`src/rtl/alu_shift_seq_if.sv`:
```
// alu_shift_seq_if: request/result bundle between a requester and the sliced shifter
interface alu_shift_seq_if #(parameter int WIDTH = 8);
    logic             start;
    logic [2:0]       mode;
    logic [WIDTH-1:0] op;
    logic             cin;
    logic             busy;
    logic             done;
    logic [WIDTH-1:0] result;
    logic             cout;
    logic             zero;
    modport master (output start, mode, op, cin, input busy, done, result, cout, zero);
    modport slave  (input start, mode, op, cin, output busy, done, result, cout, zero);
endinterface

```
`src/rtl/alu_shift_seq.sv`:
```
// alu_shift_seq: rotate/shift/swap unit producing SLICE result bits per clock
module alu_shift_seq #(
    parameter int WIDTH = 8,
    parameter int SLICE = 4
) (
    input logic            clk,
    input logic            reset,
    alu_shift_seq_if.slave bus
);
    localparam int N  = WIDTH / SLICE;
    localparam int CW = $clog2(N);
    typedef enum logic [1:0] {IDLE, RUN, FIN} state_t;
    state_t           state, state_nxt;
    logic [WIDTH-1:0] op_q, full, res_q;
    logic [2:0]       mode_q;
    logic             cin_q, left, lsb_in, msb_in, full_cout, nz_acc, cout_q, zero_q, last, accept;
    logic [CW-1:0]    cnt;
    logic [SLICE-1:0] slice;
    assign last   = cnt == CW'(N - 1);
    assign accept = state == IDLE && bus.start;
    // state register
    always_ff @(posedge clk or posedge reset)
        if (reset) state <= IDLE;
        else       state <= state_nxt;
    // next state: one RUN cycle per slice, then a single FIN cycle carrying done
    always_comb begin
        state_nxt = state;
        state_nxt = accept                   ? RUN  :
                    (state == RUN && last)   ? FIN  :
                    (state == FIN)           ? IDLE : state;
    end
    // reference word built only from the latched operand; the current slice is picked from it
    always_comb begin
        left      = ~mode_q[0] && mode_q != 3'd6;
        lsb_in    = mode_q == 3'd0 ? op_q[WIDTH-1] : mode_q == 3'd2 ? cin_q : 1'b0;
        msb_in    = mode_q == 3'd1 ? op_q[0] : mode_q == 3'd3 ? cin_q :
                    mode_q == 3'd5 ? op_q[WIDTH-1] : 1'b0;
        full      = mode_q == 3'd6 ? {op_q[WIDTH/2-1:0], op_q[WIDTH-1:WIDTH/2]} :
                    left           ? {op_q[WIDTH-2:0], lsb_in} : {msb_in, op_q[WIDTH-1:1]};
        full_cout = mode_q == 3'd6 ? 1'b0 : left ? op_q[WIDTH-1] : op_q[0];
        slice     = full[int'(cnt)*SLICE +: SLICE];
    end
    // operand capture, slice write-back and flag accumulation; flags finalise on the last slice
    always_ff @(posedge clk or posedge reset)
        if (reset) begin
            op_q   <= '0;
            mode_q <= '0;
            cin_q  <= 1'b0;
            cnt    <= '0;
            nz_acc <= 1'b0;
            res_q  <= '0;
            cout_q <= 1'b0;
            zero_q <= 1'b0;
        end else if (accept) begin
            op_q   <= bus.op;
            mode_q <= bus.mode;
            cin_q  <= bus.cin;
            cnt    <= '0;
            nz_acc <= 1'b0;
            res_q  <= '0;
            cout_q <= 1'b0;
            zero_q <= 1'b0;
        end else if (state == RUN) begin
            res_q[int'(cnt)*SLICE +: SLICE] <= slice;
            cnt    <= last ? '0 : cnt + 1'b1;
            nz_acc <= nz_acc | (|slice);
            if (last) begin
                cout_q <= full_cout;
                zero_q <= ~(nz_acc | (|slice));
            end
        end
    assign bus.busy   = state == RUN;
    assign bus.done   = state == FIN;
    assign bus.result = res_q;
    assign bus.cout   = cout_q;
    assign bus.zero   = zero_q;
endmodule

```
`src/flat_wrapper.sv`:
```
// flat-port wrapper written by rule: the top's interface ports become plain ports
module alu_shift_seq_flat 
#(
    parameter int WIDTH = 8,
    parameter int SLICE = 4
)
  (clk, reset, bus_start, bus_mode, bus_op, bus_cin, bus_busy, bus_done, bus_result, bus_cout, bus_zero);
  alu_shift_seq_if #(.WIDTH(WIDTH)) bus_i ();
  input logic clk;
  input logic reset;
  input wire logic [$bits(bus_i.start)-1:0] bus_start;
  input wire logic [$bits(bus_i.mode)-1:0] bus_mode;
  input wire logic [$bits(bus_i.op)-1:0] bus_op;
  input wire logic [$bits(bus_i.cin)-1:0] bus_cin;
  output wire logic [$bits(bus_i.busy)-1:0] bus_busy;
  output wire logic [$bits(bus_i.done)-1:0] bus_done;
  output wire logic [$bits(bus_i.result)-1:0] bus_result;
  output wire logic [$bits(bus_i.cout)-1:0] bus_cout;
  output wire logic [$bits(bus_i.zero)-1:0] bus_zero;
  assign bus_i.start = bus_start;
  assign bus_i.mode = bus_mode;
  assign bus_i.op = bus_op;
  assign bus_i.cin = bus_cin;
  assign bus_busy = bus_i.busy;
  assign bus_done = bus_i.done;
  assign bus_result = bus_i.result;
  assign bus_cout = bus_i.cout;
  assign bus_zero = bus_i.zero;
  alu_shift_seq #(.WIDTH(WIDTH), .SLICE(SLICE)) u_core (.clk(clk), .reset(reset), .bus(bus_i));
endmodule
```
`config.mk`:
```
export PLATFORM = ihp-sg13g2
export DESIGN_NAME = alu_shift_seq_flat
export DESIGN_NICKNAME = d
export VERILOG_FILES = /design/src/rtl/alu_shift_seq_if.sv /design/src/rtl/alu_shift_seq.sv /design/src/flat_wrapper.sv
export SDC_FILE = /design/constraint.sdc
export NUM_CORES = 1
export LEC_CHECK = 0
export ABC_CLOCK_PERIOD_IN_PS = 1650
export BUFFER_PORTS_ARGS = -buffer_cell sg13g2_buf_2
export CORE_ASPECT_RATIO = 0.8
export CORE_UTILIZATION = 30
export DETAILED_ROUTE_END_ITERATION = 6
export PLACE_DENSITY_LB_ADDON = 0.25
export RECOVER_POWER = 100
export SLEW_MARGIN = 20
export SYNTH_ARGS = -nofsm -noshare
export SYNTH_HDL_FRONTEND = slang
export SYNTH_SLANG_ARGS = --single-unit
```
`constraint.sdc`:
```
create_clock -name clk -period 1.65 [get_ports clk]
set_clock_uncertainty 0.1 [all_clocks]
set_input_delay 0.0825 -clock clk [delete_from_list [all_inputs] [get_ports clk]]
set_output_delay 0.0825 -clock clk [all_outputs]
set_load 0.005 [all_outputs]
```
==> metrics.cfg <==
[routing]
ant_nets=0
drcViolationCount=0
wl_metal2_microns=2180
dr_total_vias=1027
drt-total-wl_microns=4370
drtIter0Drc=86
first_pass_iters=4
wl_metal4_microns=108
post_drt_wl_per_cell_microns=26.0
dr_wl_metal3_microns=2090
vias_per_cell=6.11

[synthesis]
synthMuxAreaShare=0.187
synth.largest_area_cell=dfrbpq_1
synth_comb_area_leader=multiplexers
synth-simple-area-share=0.122
synth_top_area_frac=0.548
ys_seq_area_frac=0.548
synth.area.top_cells=dfrbpq_1 55%, mux2_1 19%, o21ai_1 3.9%
netlist_instances=117
synth-compound-area-share=0.101
syn_area_sq_mm=0.00232
syn_area_per_cell_sq_um=19.9
yosysWarnings=1
synth.distinct_cells=22
yosys_register_bits=26
synthXorXnorAreaFrac=0
syn_nets=132

[cts]
ctsHoldBuffers=13
cts-buffers-inserted=5
clock_latency_ps=200
cts_resized=0
cts_buffer_depth=2
clock-sinks=26
cts_root_buf=buf_4
tritoncts=built
cts.clk_slew.worst_paths_ps=50
post-cts-setup-buffers=0
htree_levels=2

[placement]
dp_slack_ps=354
dp_hpwl_microns=3390
gp_congestion=0.472
port_buffers=26

[setup_path]
crit_type=flop to flop
crit_required_ps=1630
cp_data_arrival_time_ps=1370
end_kind=flop
crit_fanout=7
startpoint_type=flop

[floorplanning]
core_sq_mm=0.00740
die_w_microns=133
initial_utilization=0.314
nWellTaps=0
row_count=20
fp.dieArea_sq_mm=0.0152
pin_count=27
die_y_microns=114

[timing]
max_clock_freq_mhz=719
finalHoldViolations=0
maxSlewViolCount=0
report.final.setup_viol=0
drv_fanout=0
tns_ps=0
layout_setup_ws_ps=259
worstMarginPinSlew_ps=224
period_share=0.843
rsz0062_at_grt=false
slew_headroom=0.911
post-route-min-period_ps=1390

[pwr]
p_per_area_mw_per_mm2=892
power_leakage_nw=301
irDropWorstVdd_mv=4.61

[final_layout]
layout.area.seq_sq_mm=0.00127
n_fill_cell=468
syn_to_final_growth_pct=22.2
final_cell_mix=26 x dfrbpq_1, 24 x mux2_1, 22 x buf_1
antennaDiodeCount=0
finalNetCount=183
multiInputGateArea_sq_um=934
final_common_cell=dfrbpq_1
drive_gt1_frac=0.113

[run_status]
status=complete, no violations

[global_routing]
grtUsageTotal=0.0436
grt_pass1_wl_microns=7130
grt_max_degree=9
grt-ovfl-total=0
grt_pass1_vias=1107
antenna_found_initial=0

[flow_run]
cap_violations=0

[min_path]
hp-class=primary input to async pin

## report_power, final
group	total (mW)	internal (mW)	switching (mW)
clock network	0.251	0.116	0.135
logic	0.864	0.471	0.392
registers	1.42	1.25	0.170
total	2.53	1.83	0.697
## routing by layer
layer	global-route usage	vias up	share of wire
Metal4	0.00128	0	0.025
Metal5	0	-	0
Metal3	0.0710	20	0.48
Metal1	-	535	-
Metal2	0.107	472	0.50
## area by class of cell
type | count | share of cell area
Sequential cell | 26 | 0.449
Multi-Input combinational cell | 77 | 0.329
Timing Repair Buffer | 49 | 0.176
Clock buffer | 5 | 0.0256
Inverter | 9 | 0.0173
Clock inverter | 2 | 0.00383
## flip-flops by register name, indices dropped and copies added, names as in the netlist
| name | cells |
|---|---|
| u_core.mode_q | 3 |
| u_core.cnt | 1 |
| u_core.bus.result | 8 |
| u_core.op_q | 8 |
| u_core.bus.zero | 1 |
| u_core.cin_q | 1 |
| u_core.state | 2 |
| u_core.bus.cout | 1 |
| u_core.nz_acc | 1 |
## cell usage after synthesis
master / count
buf_4: 1
a221oi_1: 2
nor3_1: 1
dfrbpq_1: 26
nand2_1: 4
nor2b_2: 1
mux2_1: 24
buf_1: 1
o21ai_1: 10
and4_1: 1
a21o_1: 1
inv_1: 9
nand2b_1: 4
nor4_2: 1
a22oi_1: 6
buf_2: 3
nor2_1: 3
nor2_2: 1
nor2b_1: 5
and2_1: 5
nand3_1: 4
a21oi_1: 4
## through the flow
step | hold WS [ps] | std cells | utilization | power, mW | cell area (sq um)
2_1_floorplan | 112 | 117 | - | 2.05 | 2320
3_3_place_gp | 174 | 148 | 0.349 | 2.29 | 2590
3_5_place_dp | 173 | 148 | 0.349 | 2.32 | 2590
4_1_cts | 128 | 168 | 0.389 | 2.59 | 2880
5_1_grt | 141 | 168 | 0.384 | 2.69 | 2840
6_report | 121 | 168 | 0.384 | 2.53 | 2840
## path summary, 6_finish.rpt
| check | start | to | slack, ps | cells after the start |
|---|---|---|---|---|
| max | u_core.mode_q[1]$_DFFE_PP0P_ | u_core.bus.zero$_DFFE_PP0P_ | 260 | 5 |
| min | reset | u_core.nz_acc$_DFFE_PP0P_ | 120 | 2 |
| max reg2reg | u_core.mode_q[1]$_DFFE_PP0P_ | u_core.bus.zero$_DFFE_PP0P_ | 260 | 5 |
| min reg2reg | u_core.bus.result[0]$_DFFE_PP0P_ | u_core.bus.result[0]$_DFFE_PP0P_ | 190 | 2 |
| max in group asynchronous | reset | u_core.mode_q[2]$_DFFE_PP0P_ | 1040 | 3 |
| min in group clk | u_core.bus.result[0]$_DFFE_PP0P_ | u_core.bus.result[0]$_DFFE_PP0P_ | 190 | 2 |
## kinds of logic after synthesis
| family | after synthesis |
|---|---|
| and+or+nand+nor | 30 |
| DFF | 26 |
| muxes | 24 |
| AOI/OAI and AO/OA | 23 |
| buffers and inverters | 14 |
## worst max-delay path, stage by stage (launching register included)
cell	delay (ps)
dfrbpq_1	240
and2_1	220
mux2_1	200
mux2_1	140
nor4_1	220
a21o_1	160
Note: power is estimated with default switching activity, not from simulation.
